**src/rtl/umem_arb_pkg.sv**
```systemverilog
// Shared types and default widths for the unified-memory arbiter.
//   state_e : sequencer states (IDLE, REQ, RESP)
//   owner_e : which port owns the outstanding transaction
package umem_arb_pkg;

  localparam int unsigned AW_DEF          = 32;
  localparam int unsigned DW_DEF          = 32;
  localparam int unsigned MAX_D_BURST_DEF = 4;
  localparam int unsigned TIMEOUT_DEF     = 16;

  typedef enum logic [1:0] {
    IDLE = 2'd0,
    REQ  = 2'd1,
    RESP = 2'd2
  } state_e;

  typedef enum logic {
    OWN_IF = 1'b0,
    OWN_D  = 1'b1
  } owner_e;

endpackage

```
**src/rtl/umem_wdog.sv**
```systemverilog
// Transaction watchdog: counts cycles while enabled and flags the edge on
// which the count reaches TIMEOUT. TIMEOUT = 0 disables it.
//   clk, rst  : clock, synchronous active-high reset
//   clr       : zero the count (transaction start)
//   en        : count this cycle (transaction in flight)
//   expire_c  : combinational, count reaches TIMEOUT on this edge
module umem_wdog
  import umem_arb_pkg::*;
#(
  parameter int unsigned TIMEOUT = TIMEOUT_DEF
) (
  input  logic clk,
  input  logic rst,
  input  logic clr,
  input  logic en,
  output logic expire_c
);

  localparam int unsigned CW = (TIMEOUT > 1) ? $clog2(TIMEOUT + 1) : 1;

  logic [CW-1:0] cnt_q;

  // Cycle counter; holds once expired until the next clear.
  always_ff @(posedge clk) begin
    if (rst) begin
      cnt_q <= '0;
    end else if (clr) begin
      cnt_q <= '0;
    end else if (en && !expire_c) begin
      cnt_q <= cnt_q + CW'(1);
    end
  end

  assign expire_c = (TIMEOUT != 0) && en && (cnt_q == CW'(TIMEOUT - 1));

endmodule

```
**src/rtl/umem_arbiter.sv**
```systemverilog
// Arbiter/sequencer sharing one single-ported variable-latency memory
// between the fetch port (if_*) and the load/store port (d_*). One
// transaction in flight; data has priority, but fetch is forced after
// MAX_D_BURST back-to-back data grants while fetch waits. A watchdog
// aborts a transaction that stalls for TIMEOUT cycles.
//   if_req/if_addr -> if_gnt, if_rvalid, if_rdata     fetch port
//   d_req/d_we/d_addr/d_wdata/d_be -> d_gnt, d_rvalid, d_rdata
//   m_req/m_we/m_addr/m_wdata/m_be <- m_gnt, m_rvalid, m_rdata
//   err : one-cycle pulse on watchdog abort
module umem_arbiter
  import umem_arb_pkg::*;
#(
  parameter int unsigned AW          = AW_DEF,
  parameter int unsigned DW          = DW_DEF,
  parameter int unsigned MAX_D_BURST = MAX_D_BURST_DEF,
  parameter int unsigned TIMEOUT     = TIMEOUT_DEF
) (
  input  logic            clk,
  input  logic            rst,
  input  logic            if_req,
  input  logic [AW-1:0]   if_addr,
  output logic            if_gnt,
  output logic            if_rvalid,
  output logic [DW-1:0]   if_rdata,
  input  logic            d_req,
  input  logic            d_we,
  input  logic [AW-1:0]   d_addr,
  input  logic [DW-1:0]   d_wdata,
  input  logic [DW/8-1:0] d_be,
  output logic            d_gnt,
  output logic            d_rvalid,
  output logic [DW-1:0]   d_rdata,
  output logic            m_req,
  output logic            m_we,
  output logic [AW-1:0]   m_addr,
  output logic [DW-1:0]   m_wdata,
  output logic [DW/8-1:0] m_be,
  input  logic            m_gnt,
  input  logic            m_rvalid,
  input  logic [DW-1:0]   m_rdata,
  output logic            err
);

  localparam int unsigned BW  = DW / 8;
  localparam int unsigned BCW = (MAX_D_BURST > 0) ? $clog2(MAX_D_BURST + 1) : 1;

  state_e          state_q, state_d;
  owner_e          owner_q, owner_d;
  logic [BCW-1:0]  burst_q, burst_d;

  logic            if_gnt_d, if_rvalid_d, d_gnt_d, d_rvalid_d, err_d;
  logic [DW-1:0]   if_rdata_d, d_rdata_d;
  logic            m_req_d, m_we_d;
  logic [AW-1:0]   m_addr_d;
  logic [DW-1:0]   m_wdata_d;
  logic [BW-1:0]   m_be_d;

  logic            pick_if_c, rsp_fire_c, wd_clr_c, wd_en_c, wd_exp_c;
  logic [DW-1:0]   rsp_data_c;

  assign wd_en_c = (state_q != IDLE);

  umem_wdog #(.TIMEOUT(TIMEOUT)) u_wdog (
    .clk      (clk),
    .rst      (rst),
    .clr      (wd_clr_c),
    .en       (wd_en_c),
    .expire_c (wd_exp_c)
  );

  // Next state, arbitration and registered-output next values.
  always_comb begin
    state_d     = state_q;
    owner_d     = owner_q;
    burst_d     = burst_q;
    if_gnt_d    = 1'b0;
    d_gnt_d     = 1'b0;
    if_rvalid_d = 1'b0;
    d_rvalid_d  = 1'b0;
    err_d       = 1'b0;
    if_rdata_d  = if_rdata;
    d_rdata_d   = d_rdata;
    m_req_d     = m_req;
    m_we_d      = m_we;
    m_addr_d    = m_addr;
    m_wdata_d   = m_wdata;
    m_be_d      = m_be;
    pick_if_c   = 1'b0;
    rsp_fire_c  = 1'b0;
    rsp_data_c  = '0;
    wd_clr_c    = 1'b0;

    case (state_q)
      IDLE: begin
        if (if_req || d_req) begin
          pick_if_c = if_req && (!d_req || (burst_q == BCW'(MAX_D_BURST)));
          state_d   = REQ;
          m_req_d   = 1'b1;
          wd_clr_c  = 1'b1;
          if (pick_if_c) begin
            owner_d   = OWN_IF;
            if_gnt_d  = 1'b1;
            m_we_d    = 1'b0;
            m_addr_d  = if_addr;
            m_wdata_d = '0;
            m_be_d    = '1;
            burst_d   = '0;
          end else begin
            owner_d   = OWN_D;
            d_gnt_d   = 1'b1;
            m_we_d    = d_we;
            m_addr_d  = d_addr;
            m_wdata_d = d_wdata;
            m_be_d    = d_be;
            // Only back-to-back data grants that starve a waiting fetch count.
            if (!if_req) begin
              burst_d = '0;
            end else if (burst_q != BCW'(MAX_D_BURST)) begin
              burst_d = burst_q + BCW'(1);
            end
          end
        end
      end
      REQ: begin
        // Timeout wins over a same-edge grant; a response here is ignored.
        if (wd_exp_c) begin
          m_req_d    = 1'b0;
          err_d      = 1'b1;
          rsp_fire_c = 1'b1;
          state_d    = IDLE;
        end else if (m_gnt) begin
          m_req_d = 1'b0;
          state_d = RESP;
        end
      end
      RESP: begin
        // A real response on the expiry edge still completes normally.
        if (m_rvalid) begin
          rsp_fire_c = 1'b1;
          rsp_data_c = m_we ? '0 : m_rdata;
          state_d    = IDLE;
        end else if (wd_exp_c) begin
          err_d      = 1'b1;
          rsp_fire_c = 1'b1;
          state_d    = IDLE;
        end
      end
      default: begin
        state_d = IDLE;
        m_req_d = 1'b0;
      end
    endcase

    // Route the response to the owner; the other port's rdata holds.
    if (rsp_fire_c) begin
      if (owner_q == OWN_IF) begin
        if_rvalid_d = 1'b1;
        if_rdata_d  = rsp_data_c;
      end else begin
        d_rvalid_d = 1'b1;
        d_rdata_d  = rsp_data_c;
      end
    end
  end

  // State and output registers.
  always_ff @(posedge clk) begin
    if (rst) begin
      state_q   <= IDLE;
      owner_q   <= OWN_IF;
      burst_q   <= '0;
      if_gnt    <= 1'b0;
      if_rvalid <= 1'b0;
      if_rdata  <= '0;
      d_gnt     <= 1'b0;
      d_rvalid  <= 1'b0;
      d_rdata   <= '0;
      m_req     <= 1'b0;
      m_we      <= 1'b0;
      m_addr    <= '0;
      m_wdata   <= '0;
      m_be      <= '0;
      err       <= 1'b0;
    end else begin
      state_q   <= state_d;
      owner_q   <= owner_d;
      burst_q   <= burst_d;
      if_gnt    <= if_gnt_d;
      if_rvalid <= if_rvalid_d;
      if_rdata  <= if_rdata_d;
      d_gnt     <= d_gnt_d;
      d_rvalid  <= d_rvalid_d;
      d_rdata   <= d_rdata_d;
      m_req     <= m_req_d;
      m_we      <= m_we_d;
      m_addr    <= m_addr_d;
      m_wdata   <= m_wdata_d;
      m_be      <= m_be_d;
      err       <= err_d;
    end
  end

endmodule

```
**config.mk**
```make
export PLATFORM = ihp-sg13g2
export DESIGN_NAME = umem_arbiter
export DESIGN_NICKNAME = d
export VERILOG_FILES = /design/src/rtl/umem_arb_pkg.sv /design/src/rtl/umem_wdog.sv /design/src/rtl/umem_arbiter.sv
export SDC_FILE = /design/constraint.sdc
export NUM_CORES = 1
export LEC_CHECK = 0
export BUFFER_PORTS_ARGS = -buffer_cell sg13g2_buf_2
export CAP_MARGIN = 15
export CELL_PAD_IN_SITES_DETAIL_PLACEMENT = 1
export CELL_PAD_IN_SITES_GLOBAL_PLACEMENT = 2
export CORE_ASPECT_RATIO = 0.6
export CORE_UTILIZATION = 34
export DETAILED_ROUTE_END_ITERATION = 7
export GPL_ROUTABILITY_DRIVEN = 0
export GPL_TIMING_DRIVEN = 0
export PLACE_DENSITY_LB_ADDON = 0.1
export RECOVER_POWER = 100
export SLEW_MARGIN = 10
export SYNTH_ARGS = -nofsm -noshare
export SYNTH_HDL_FRONTEND = slang
export SYNTH_SLANG_ARGS = --single-unit
export TNS_END_PERCENT = 1
```
**constraint.sdc**
```tcl
create_clock -name clk -period 2 [get_ports clk]
set_clock_uncertainty 0.2 [all_clocks]
set_input_delay 0.4 -clock clk [delete_from_list [all_inputs] [get_ports clk]]
set_output_delay 0.4 -clock clk [all_outputs]
set_load 0.02 [all_outputs]
```
==> run metrics, run 1 <==
status complete, but fails checks; failing checks max-fanout violations; count of different cell masters after synthesis 30; MaxCap Viol Count 0; CP top delay family buffers and inverters; Setup-failing EPs final 0; Worst-Skew Late Latency 0.37 ns; Most used DFF post-synth dfrbpq_1; crit-path max cell delay 0.27 ns; H-tree levels 5; n_diodes 0; share of layout cells above drive strength 1 15.1%; total leakage power 1130 nW; Post-Layout Inst Area 0.0185 sq mm; initial antenna violation count 0; crit path DAT 1.82 ns; fmax 558 MHz; drt total wl 38900 microns; CTS buffer count 49; root buffer cell buf_8; Worst Setup Start Kind register; Yosys top cell area share 56.8%; placement row count 39; Core ar. 0.0371 sq mm; Slew @ Worst Pin 0.337 ns; Area Growth Syn to Fin 43.3%; CP max FO 8; worst path buffer plus inverter count 4; most frequent cell after synthesis dfrbpq_1; launch point of the worst path burst_q[2]; tapcell count 0; Final Hold Viols 0; DR WL Metal3 19100 microns; Min Hold Slack 0.0373 ns; max-fanout violation count 1; routed vias/inst 5.17; Nets 1492; R2R depth 8; DRC Markers 0; Max Root-Sink Buffers 3; GRT Total Usage 9.51%; total gr overflow 0; CP most frequent cell buf_1; Slew Viols, Final 0; Crit path required time 2.03 ns; die width 287 microns; initial core utilization 34.9%; drt first pass iters 4; crit path cell chain nor2b_1 -> a21o_1 -> buf_4 -> buf_1 -> dlygate4sd2_1 -> buf_1 -> nor3_1 -> nor4_1; DR WL Metal4 385 microns; first-pass GRT wire length 57300 microns; dpl cell area 0.0169 sq mm; RR Startpoint burst_q[2]; crit end category register; #FFs+latches synth 150; Synth area leader dfrbpq_1; Hold Crit Class in2reg; Avg WL per Cell 28.6 microns; CP Class reg2reg; CTS tree done; post-route ant nets 0; relative slew slack 86.5%; top post-synthesis cells by count dfrbpq_1, inv_1, nor3_1; CP max-delay cell dlygate4sd2_1; via count 7041; die area 0.0534 sq mm; Mapped Cells 790; Ys Warns 1; PnR Total Power 8.65 mW; CP Capture Point m_addr[31]; synthesized area 0.0129 sq mm; WP depth 8; final worst-path cycle share 89.6%; IO Pins 278; maximum VDD drop 6700 uV; clk sinks 150; average size of a mapped cell 16.4 sq um; largest net degree at the start of global routing 17; Critical R2R Capture m_addr[31]; post-synthesis sequential area ratio 56.8%; synth top area cells dfrbpq_1, nor3_1, o21ai_1, inv_1, a22oi_1; Die Y 186 microns; vias in the first global route 7885; HPWL reported at the end of detailed placement 31700 microns; 1st-iter DRT viols 259; crit path time final 1.79 ns; R2R Setup Slk 0.21 ns; pwr dens 466 mW/mm^2; RSZ-0062 raised after global routing false; Port-buffer cells 276; Clock Pin Slew Worst Setup and Hold Paths 0.03 ns; Metal2 wire length 19400 microns
kinds of logic after synthesis:
family	Yosys count	synth area share, %
AOI/OAI and AO/OA	183	13.8
and+or+nand+nor	251	17.3
buffers and inverters	203	11.8
other	1	0.0561
xor gates and xnor gates	2	0.224
DFF	150	56.8
layout by cell type, fill, tap and decap left out:
cell type,Yosys,layout
inv_1,135,146
buf_2,25,147
and2_1,4,4
a21o_1,2,2
and4_1,1,1
buf_4,6,4
tiehi,1,150
or4_1,1,1
or2_1,4,4
buf_1,23,245
nor2_1,42,43
nand4_1,2,2
nor4_1,33,33
a221oi_1,1,1
buf_16,0,16
dlygate4sd3_1,0,29
nand2_1,38,38
a21oi_1,13,13
a22oi_1,65,65
nor3_1,108,108
and3_1,2,2
dfrbpq_1,150,150
o21ai_1,102,102
nand2b_1,1,1
nor2_2,2,1
buf_8,13,37
nor2b_1,5,5
nand3_1,2,2
nor2b_2,1,1
dlygate4sd2_1,0,1
nand3b_1,5,5
xor2_1,2,2
cell type report:
cell class,count,area [sq um]
plain buffers,67,604
clock buffers,49,1500
clock inverters,10,54.4
fillers,2670,18500
inverters,136,740
multi-input cells,436,4060
flip-flops and latches,150,7350
tie cells,150,1090
repair buffers,363,3150
layer usage:
metal / track usage [%] / share of wire [%]
Metal2: 21.2 / 50
Metal3: 17.2 / 49
Metal4: 0 / 0.99
Metal5: 0 / 0
state kept, by name (all words and copies together), names as in the netlist:
| register | count |
|---|---|
| d_rdata | 32 |
| if_rdata | 32 |
| m_addr | 32 |
| m_wdata | 32 |
| u_wdog.cnt_q | 5 |
| m_be | 4 |
| burst_q | 3 |
| state_q | 2 |
| d_gnt | 1 |
| d_rvalid | 1 |
| err | 1 |
| if_gnt | 1 |
| if_rvalid | 1 |
| m_req | 1 |
| m_we | 1 |
| owner_q | 1 |
through the flow:
step           util [%]  setup slack, ns  std cells  TNS (ns)
5_1_grt            50.0           0.0811       1361         0
6_report           50.0            0.208       1361         0
2_1_floorplan         -            0.657        939         0
3_3_place_gp       44.6            0.342       1215         0
3_5_place_dp       45.7          -0.0207       1271    -0.252
4_1_cts            51.1            0.107       1358         0
worst min path at each step:
stage | from | to | cells after the start
6_report | d_wdata[18] | m_wdata[18] | 3
5_1_grt | d_wdata[18] | m_wdata[18] | 3
4_1_cts | d_wdata[18] | m_wdata[18] | 3
3_5_place_dp | m_wdata[8] | m_wdata[8] | 2
3_3_place_gp | m_wdata[15] | m_wdata[15] | 2
2_1_floorplan | u_wdog.cnt_q[4] | u_wdog.cnt_q[4] | 2
worst reg2reg max path, stage by stage, from the launching register on:
cell           delay [ns]
dfrbpq_1             0.20
nor2b_1              0.15
a21o_1               0.13
buf_4                0.09
buf_1                0.19
dlygate4sd2_1        0.28
buf_1                0.19
nor3_1               0.08
nor4_1               0.15
repair_timing:
action / CTS / global route
hold buffers: 28 / 1
setup buffers: 0 / 2
pin swaps: 0 / 1
hold endpoints to repair: 28 / 1
endpoints found under the setup margin: 36 / 19
gates resized for setup: 1 / 0
power breakdown:
part | internal [mW] | total, mW | switching (mW)
sequential | 4.29 | 4.35 | 0.0589
combinational | 0.306 | 0.853 | 0.546
clock | 2.38 | 3.45 | 1.06
total | 6.98 | 8.65 | 1.67
No activity file was read; power rests on OpenSTA's default activity.
==> run 2, diff against run 1 <==
CORE_UTILIZATION = 32   (was 34)
clock period = 1.95 ns   (was 2 ns; I/O delays follow)
==> run 2 against run 1 <==
The run still ends with max-fanout violations unresolved. Combinational power up 3.6%. Sequential power rose by 3%. Register-to-register slack lost 0.06 ns. Final cell count rose by 0.44%. Largest power group unchanged.
==> run metrics, run 2 (synthesis gave the netlist of run 1 again) <==
GRT Total Usage 9.19% (-0.33 points); sequential power share 50.0% (-0.3 points); Clock Pin Slew Worst Setup and Hold Paths 0.03 ns (about the same); status complete, but fails checks; die area 0.0562 sq mm (+5.3%); total gr overflow 0 (unchanged); routed vias/inst 5.15 (-0.50%); Slew Viols, Final 0 (unchanged); largest net degree at the start of global routing 17 (unchanged); pwr dens 478 mW/mm^2 (+2.5%); total leakage power 1260 nW (+11%); Nets 1498 (+0.40%); H-tree levels 5 (unchanged); sw power 1.74 mW (+4.4%); failing checks max-fanout violations; crit end category register; CP max-delay cell buf_1; Die Y 191 microns (+2.5%); Logic pwr share 9.9% (about the same); Worst Setup Start Kind register; RR Startpoint u_wdog.cnt_q[3]; DRC Markers 0 (unchanged); worst path buffer plus inverter count 5 (+1); internal power 7.17 mW (+2.7%); crit path time final 1.80 ns (+0.00937 ns); placement row count 40 (+2.6%); Crit path required time 2.00 ns (-0.03 ns); Area Growth Syn to Fin 44.0%; RSZ-0062 raised after global routing false; dpl cell area 0.0169 sq mm (unchanged); initial antenna violation count 0 (unchanged); final worst-path cycle share 92.4% (+2.8 points); Port-buffer cells 276 (unchanged); R2R depth 9 (+1); Slew @ Worst Pin 0.363 ns (+0.0258 ns); Sw Share 19.5% (+0.25 points); Fin Setup TNS 0 ns (unchanged); CP most frequent cell buf_1; WP depth 9 (+1); HPWL reported at the end of detailed placement 31800 microns (+0.38%); Final Hold Viols 0 (unchanged); PnR Total Power 8.91 mW (+3.0%); share of layout cells above drive strength 1 15.1% (about the same); CP top delay family buffers and inverters; crit path DAT 1.85 ns (+0.03 ns); CTS buffer count 49 (unchanged); max-fanout violation count 1 (unchanged); n_diodes 0 (unchanged); MaxCap Viol Count 0 (unchanged); most common cell after layout, fill and taps aside buf_1; CP max FO 8 (unchanged); post-route ant nets 0 (unchanged); IO Pins 278 (unchanged); Hold Crit Class in2reg; Setup-failing EPs final 0 (unchanged); clk sinks 150 (unchanged); first-pass GRT wire length 58300 microns (+1.7%); CP Class reg2reg; root buffer cell buf_8; tapcell count 0 (unchanged); Post-Layout Inst Area 0.0186 sq mm (+0.55%); crit-path max cell delay 0.25 ns (-0.02 ns); Min Hold Slack 0.0346 ns (-0.00278 ns); CTS tree done; Clk pwr share 40.0% (about the same); fmax 555 MHz (-0.52%); launch point of the worst path u_wdog.cnt_q[3]; Worst-Skew Late Latency 0.37 ns (about the same); Core ar. 0.0392 sq mm (+5.7%); Critical R2R Capture d_rdata[11]; crit path cell chain nor2b_1 -> nand4_1 -> buf_1 -> nand3b_1 -> buf_8 -> buf_2 -> buf_1 -> buf_1 -> o21ai_1; via count 7037 (-0.057%); most frequent cells in the layout buf_1, buf_2, dfrbpq_1, tiehi, inv_1; CP Capture Point d_rdata[11]; relative slew slack 85.5% (-1.0 points); vias in the first global route 7837 (-0.61%); drt first pass iters 4 (unchanged); Avg WL per Cell 28.9 microns (+1.3%); Max Root-Sink Buffers 3 (unchanged); 1st-iter DRT viols 230 (-11%); R2R Setup Slk 0.15 ns (-0.06 ns); drt total wl 39500 microns (+1.7%); initial core utilization 33.0% (-1.9 points); die width 295 microns (+2.7%); maximum VDD drop 8890 uV (+33%)
-- run 2: cell count changes in the layout (fill, tap and decap cells not counted), sizes merged --
cell and delta:
dlygate4sd3 +6
-- run 2: metal layers --
metal / wire (microns) / GRT usage (%) / up-vias
Metal1: - / - / 3788
Metal2: 19800 / 20.4 / 3199
Metal3: 19300 / 16.6 / 50
Metal4: 397 / 0 / 0
Metal5: 0 / 0 / -
-- run 2: how the worst min path moves through the flow --
stage               startpoint         endpoint  slack [ns]  cells past startpoint
3_3_place_gp       m_wdata[26]      m_wdata[26]        0.07                      2
3_5_place_dp       m_wdata[21]      m_wdata[21]        0.07                      2
5_1_grt                d_be[3]          m_be[3]        0.02                      3
2_1_floorplan  u_wdog.cnt_q[4]  u_wdog.cnt_q[4]        0.07                      2
6_report                if_req       burst_q[1]        0.03                      3
4_1_cts                 if_req       burst_q[1]       0.008                      3
-- run 2: what timing repair did --
action,CTS,global route
pin swaps,0,1
endpoints found under the setup margin,40,10
hold endpoints to repair,35,0
setup buffers,0,2
hold buffers,35,0
gates resized for setup,1,0
-- run 2: final cells by class --
class                   count  area (sq um)
fillers                  2833         20500
flip-flops and latches    150          7350
multi-input cells         436          4050
repair buffers            369          3250
clock buffers              49          1500
tie cells                 150          1090
inverters                 136           740
plain buffers              67           611
clock inverters            10          54.4
-- run 2: power groups by stage --
stage	Sequential [mW]	Clock [mW]	Combinational, mW
CTS	4.46	3.63	0.951
global placement	4.49	0	0.847
finish	4.46	3.57	0.884
global route	4.47	3.78	0.981
detailed placement	4.49	0	0.904
floorplan	4.58	0	0.371
-- run 2: worst register-to-register path: cells and delay by family, from the launching register on --
kind / cells / stage delay, ns
buf+inv: 5 / 0.78
flops: 1 / 0.22
simple gates: 3 / 0.38
compound gates: 1 / 0.11
-- run 2: stage by stage --
step                      setup slack [ns]  utilization [%]  std cells
after floorplan                      0.617                -        939
after global placement               0.289             42.2       1215
after detailed placement           -0.0999             43.2       1271
after CTS                           0.0754             48.7       1365
after global routing                0.0429             47.6       1367
final                                0.149             47.6       1367
==> run 3, diff against run 2 <==
ABC_AREA = 1   (was unset)
==> run 3 against run 2 <==
Routed wire length grew 1.2%. Critical path depth up 2. Cell area is 6.0% higher. Clock power about the same. Largest cell class unchanged. Global-route usage hardly changed. Hold slack worse by 0.0077 ns. Sequential cell count stayed put. Total power grew 3.3%. Clock-buffer cell count is the same. Final cell count rose by 7.8%. The run still ends with max-fanout violations unresolved. Die area rose by 1.7%.
==> run metrics, run 3 <==
status complete, but fails checks; failing checks max-fanout violations; clk sinks 150 (unchanged); sequential power share 49.2% (-0.8 points); Slew Viols, Final 0 (unchanged); most frequent cell after synthesis nand2_1; initial core utilization 32.6% (-0.47 points); #FFs+latches synth 150 (unchanged); multi-input logic area 0.00468 sq mm (+15%); dpl cell area 0.0172 sq mm (+1.6%); total leakage power 1280 nW (+1.4%); routed vias/inst 4.90 (-4.9%); H-tree levels 5 (unchanged); Final WS setup 0.151 ns (+0.00208 ns); CTS buffer count 49 (unchanged); CTS tree done; Synth area leader dfrbpq_1; average size of a mapped cell 15.6 sq um (-4.8%); CP Class reg2reg; Port-buffer cells 276 (unchanged); fmax 556 MHz (+0.12%); crit path time final 1.80 ns (-0.00208 ns); pre-CTS setup slack -0.239 ns (-0.139 ns); internal power 7.33 mW (+2.3%); first-pass GRT wire length 59300 microns (+1.8%); Hold Crit Class in2reg; Area Growth Syn to Fin 49.7%; 1st-iter DRT viols 267 (+16%); top post-synthesis cells by count nand2_1, dfrbpq_1, nor2_1; placement row count 41 (+2.5%); Mapped Cells 846 (+7.1%); synth top area cells dfrbpq_1, nand2_1, nand3_1, nor2_1, nand4_1; initial antenna violation count 0 (unchanged); FILL cells 2953 (+4.2%); via count 7214 (+2.5%); post-synthesis sequential area ratio 55.7% (-1.1 points); Slew @ Worst Pin 0.274 ns (-0.0893 ns); Post-Layout Inst Area 0.0198 sq mm (+6.0%); Register Area 0.00735 sq mm (unchanged); relative slew slack 89.1% (+3.6 points); Setup-failing EPs final 0 (unchanged); sw power 1.87 mW (+7.1%); die width 297 microns (+0.87%); IO Pins 278 (unchanged); Max Root-Sink Buffers 3 (unchanged); Fin Setup TNS 0 ns (unchanged); drt total wl 40000 microns (+1.2%); Crit path required time 2.01 ns (about the same); root buffer cell buf_8; most frequent cells in the layout buf_1, nand2_1, buf_2; crit end category register; Die Y 192 microns (+0.80%); count of different cell masters after synthesis 23 (-23%); crit path DAT 1.85 ns (about the same); HPWL reported at the end of detailed placement 31800 microns (-0.15%); Clock Pin Slew Worst Setup and Hold Paths 0.03 ns (about the same); share of layout cells above drive strength 1 16.4% (+1.2 points); Core ar. 0.0405 sq mm (+3.4%); max-fanout violation count 1 (unchanged); pwr dens 466 mW/mm^2 (-2.6%); n_diodes 0 (unchanged); CP max FO 8 (unchanged); total gr overflow 0 (unchanged); DRC Markers 0 (unchanged); final worst-path cycle share 92.3% (-0.11 points); post-route ant nets 0 (unchanged); GRT Total Usage 9.21% (+0.022 points); Yosys top cell area share 55.7% (-1.1 points); Worst-Skew Late Latency 0.37 ns (about the same); most common cell after layout, fill and taps aside buf_1; Avg WL per Cell 27.2 microns (-6.1%); Clk pwr share 38.7% (-1.3 points); Worst Setup Start Kind register; die area 0.0572 sq mm (+1.7%); MaxCap Viol Count 0 (unchanged); Final Hold Viols 0 (unchanged); Ys Warns 1 (unchanged); Nets 1604 (+7.1%); Logic pwr share 12.1% (+2.2 points); largest net degree at the start of global routing 17 (unchanged); Sw Share 20.3% (+0.73 points); Most used DFF post-synth dfrbpq_1; drt first pass iters 4 (unchanged); R2R Setup Slk 0.15 ns (about the same); maximum VDD drop 10600 uV (+20%); tapcell count 0 (unchanged); synthesized area 0.0132 sq mm (+2.0%); vias in the first global route 8102 (+3.4%)
## run 3: cell count changes after synthesis, sizes merged, moves of 10 or more
cell,before,now
nand2,38,203
nor3,108,4
nand3,2,105
nor2,44,126
inv,136,71
a22oi,65,1
o21ai,102,42
nand4,2,52
nor4,33,0
nor2b,6,16
## run 3: critical path: stages, from the launching register on
cell and delay [ns]:
dfrbpq_1 0.21, nor2_2 0.09, o21ai_1 0.13, nor2_1 0.13, buf_8 0.11, buf_2 0.13, inv_2 0.06, nor2_2 0.08
buf_8 0.10, nand2_1 0.05, nand3_1 0.04, dlygate4sd3_1 0.36
## run 3: layer usage
layer	vias to the layer above	track usage (%)	routed length (microns)
Metal5	-	0	0
Metal4	0	0	419
Metal3	62	15.4	17900
Metal2	3209	22.2	21800
Metal1	3943	-	-
## run 3: power by group through the flow
stage | registers, mW | clock network, mW | logic (mW)
after global routing | 4.54 | 3.78 | 1.23
final | 4.52 | 3.56 | 1.11
after floorplan | 4.66 | 0 | 0.456
after detailed placement | 4.56 | 0 | 1.06
after global placement | 4.56 | 0 | 0.992
after CTS | 4.53 | 3.61 | 1.17
## run 3: final cells by class
type	instances	area share, %
buffer	62	3.09
clock buffer	49	7.61
clock inverter	10	0.275
inverter	71	1.99
multi-input combinational	562	23.7
sequential	150	37.2
tie	150	5.51
timing repair buffer	419	20.7
## run 3: stage by stage
stage | util, % | power [mW] | hold WS [ns] | std cells
floorplan | - | 5.12 | 0.0536 | 995
global placement | 41.4 | 5.55 | 0.0664 | 1271
detailed placement | 42.4 | 5.62 | 0.0749 | 1328
CTS | 49.6 | 9.32 | 0.00173 | 1470
global route | 48.7 | 9.54 | 0.00119 | 1473
finish | 48.7 | 9.20 | 0.0268 | 1473
## run 3: cell families (layout without fill, tap and decap cells)
kind of cell	count (synthesis)	in the layout	share of synthesized area, %
and+or+nand+nor	510	510	32.1
DFF	150	150	55.7
buffers and inverters	133	611	8.56
AOI/OAI and AO/OA	52	52	3.59
other	1	150	0.0550
## run 3: worst paths after layout
check,start,end,depth (start not counted)
max,state_q[0],m_addr[21],11
min,if_addr[31],m_addr[31],3
max reg2reg,state_q[0],m_addr[21],11
min reg2reg,u_wdog.cnt_q[4],u_wdog.cnt_q[4],2
## run 3: timing repair
item,in CTS,in global routing
gates resized for setup,1,7
hold endpoints to repair,64,1
hold buffers,83,1
setup buffers,0,2
pin swaps,0,1
endpoints found under the setup margin,8,88
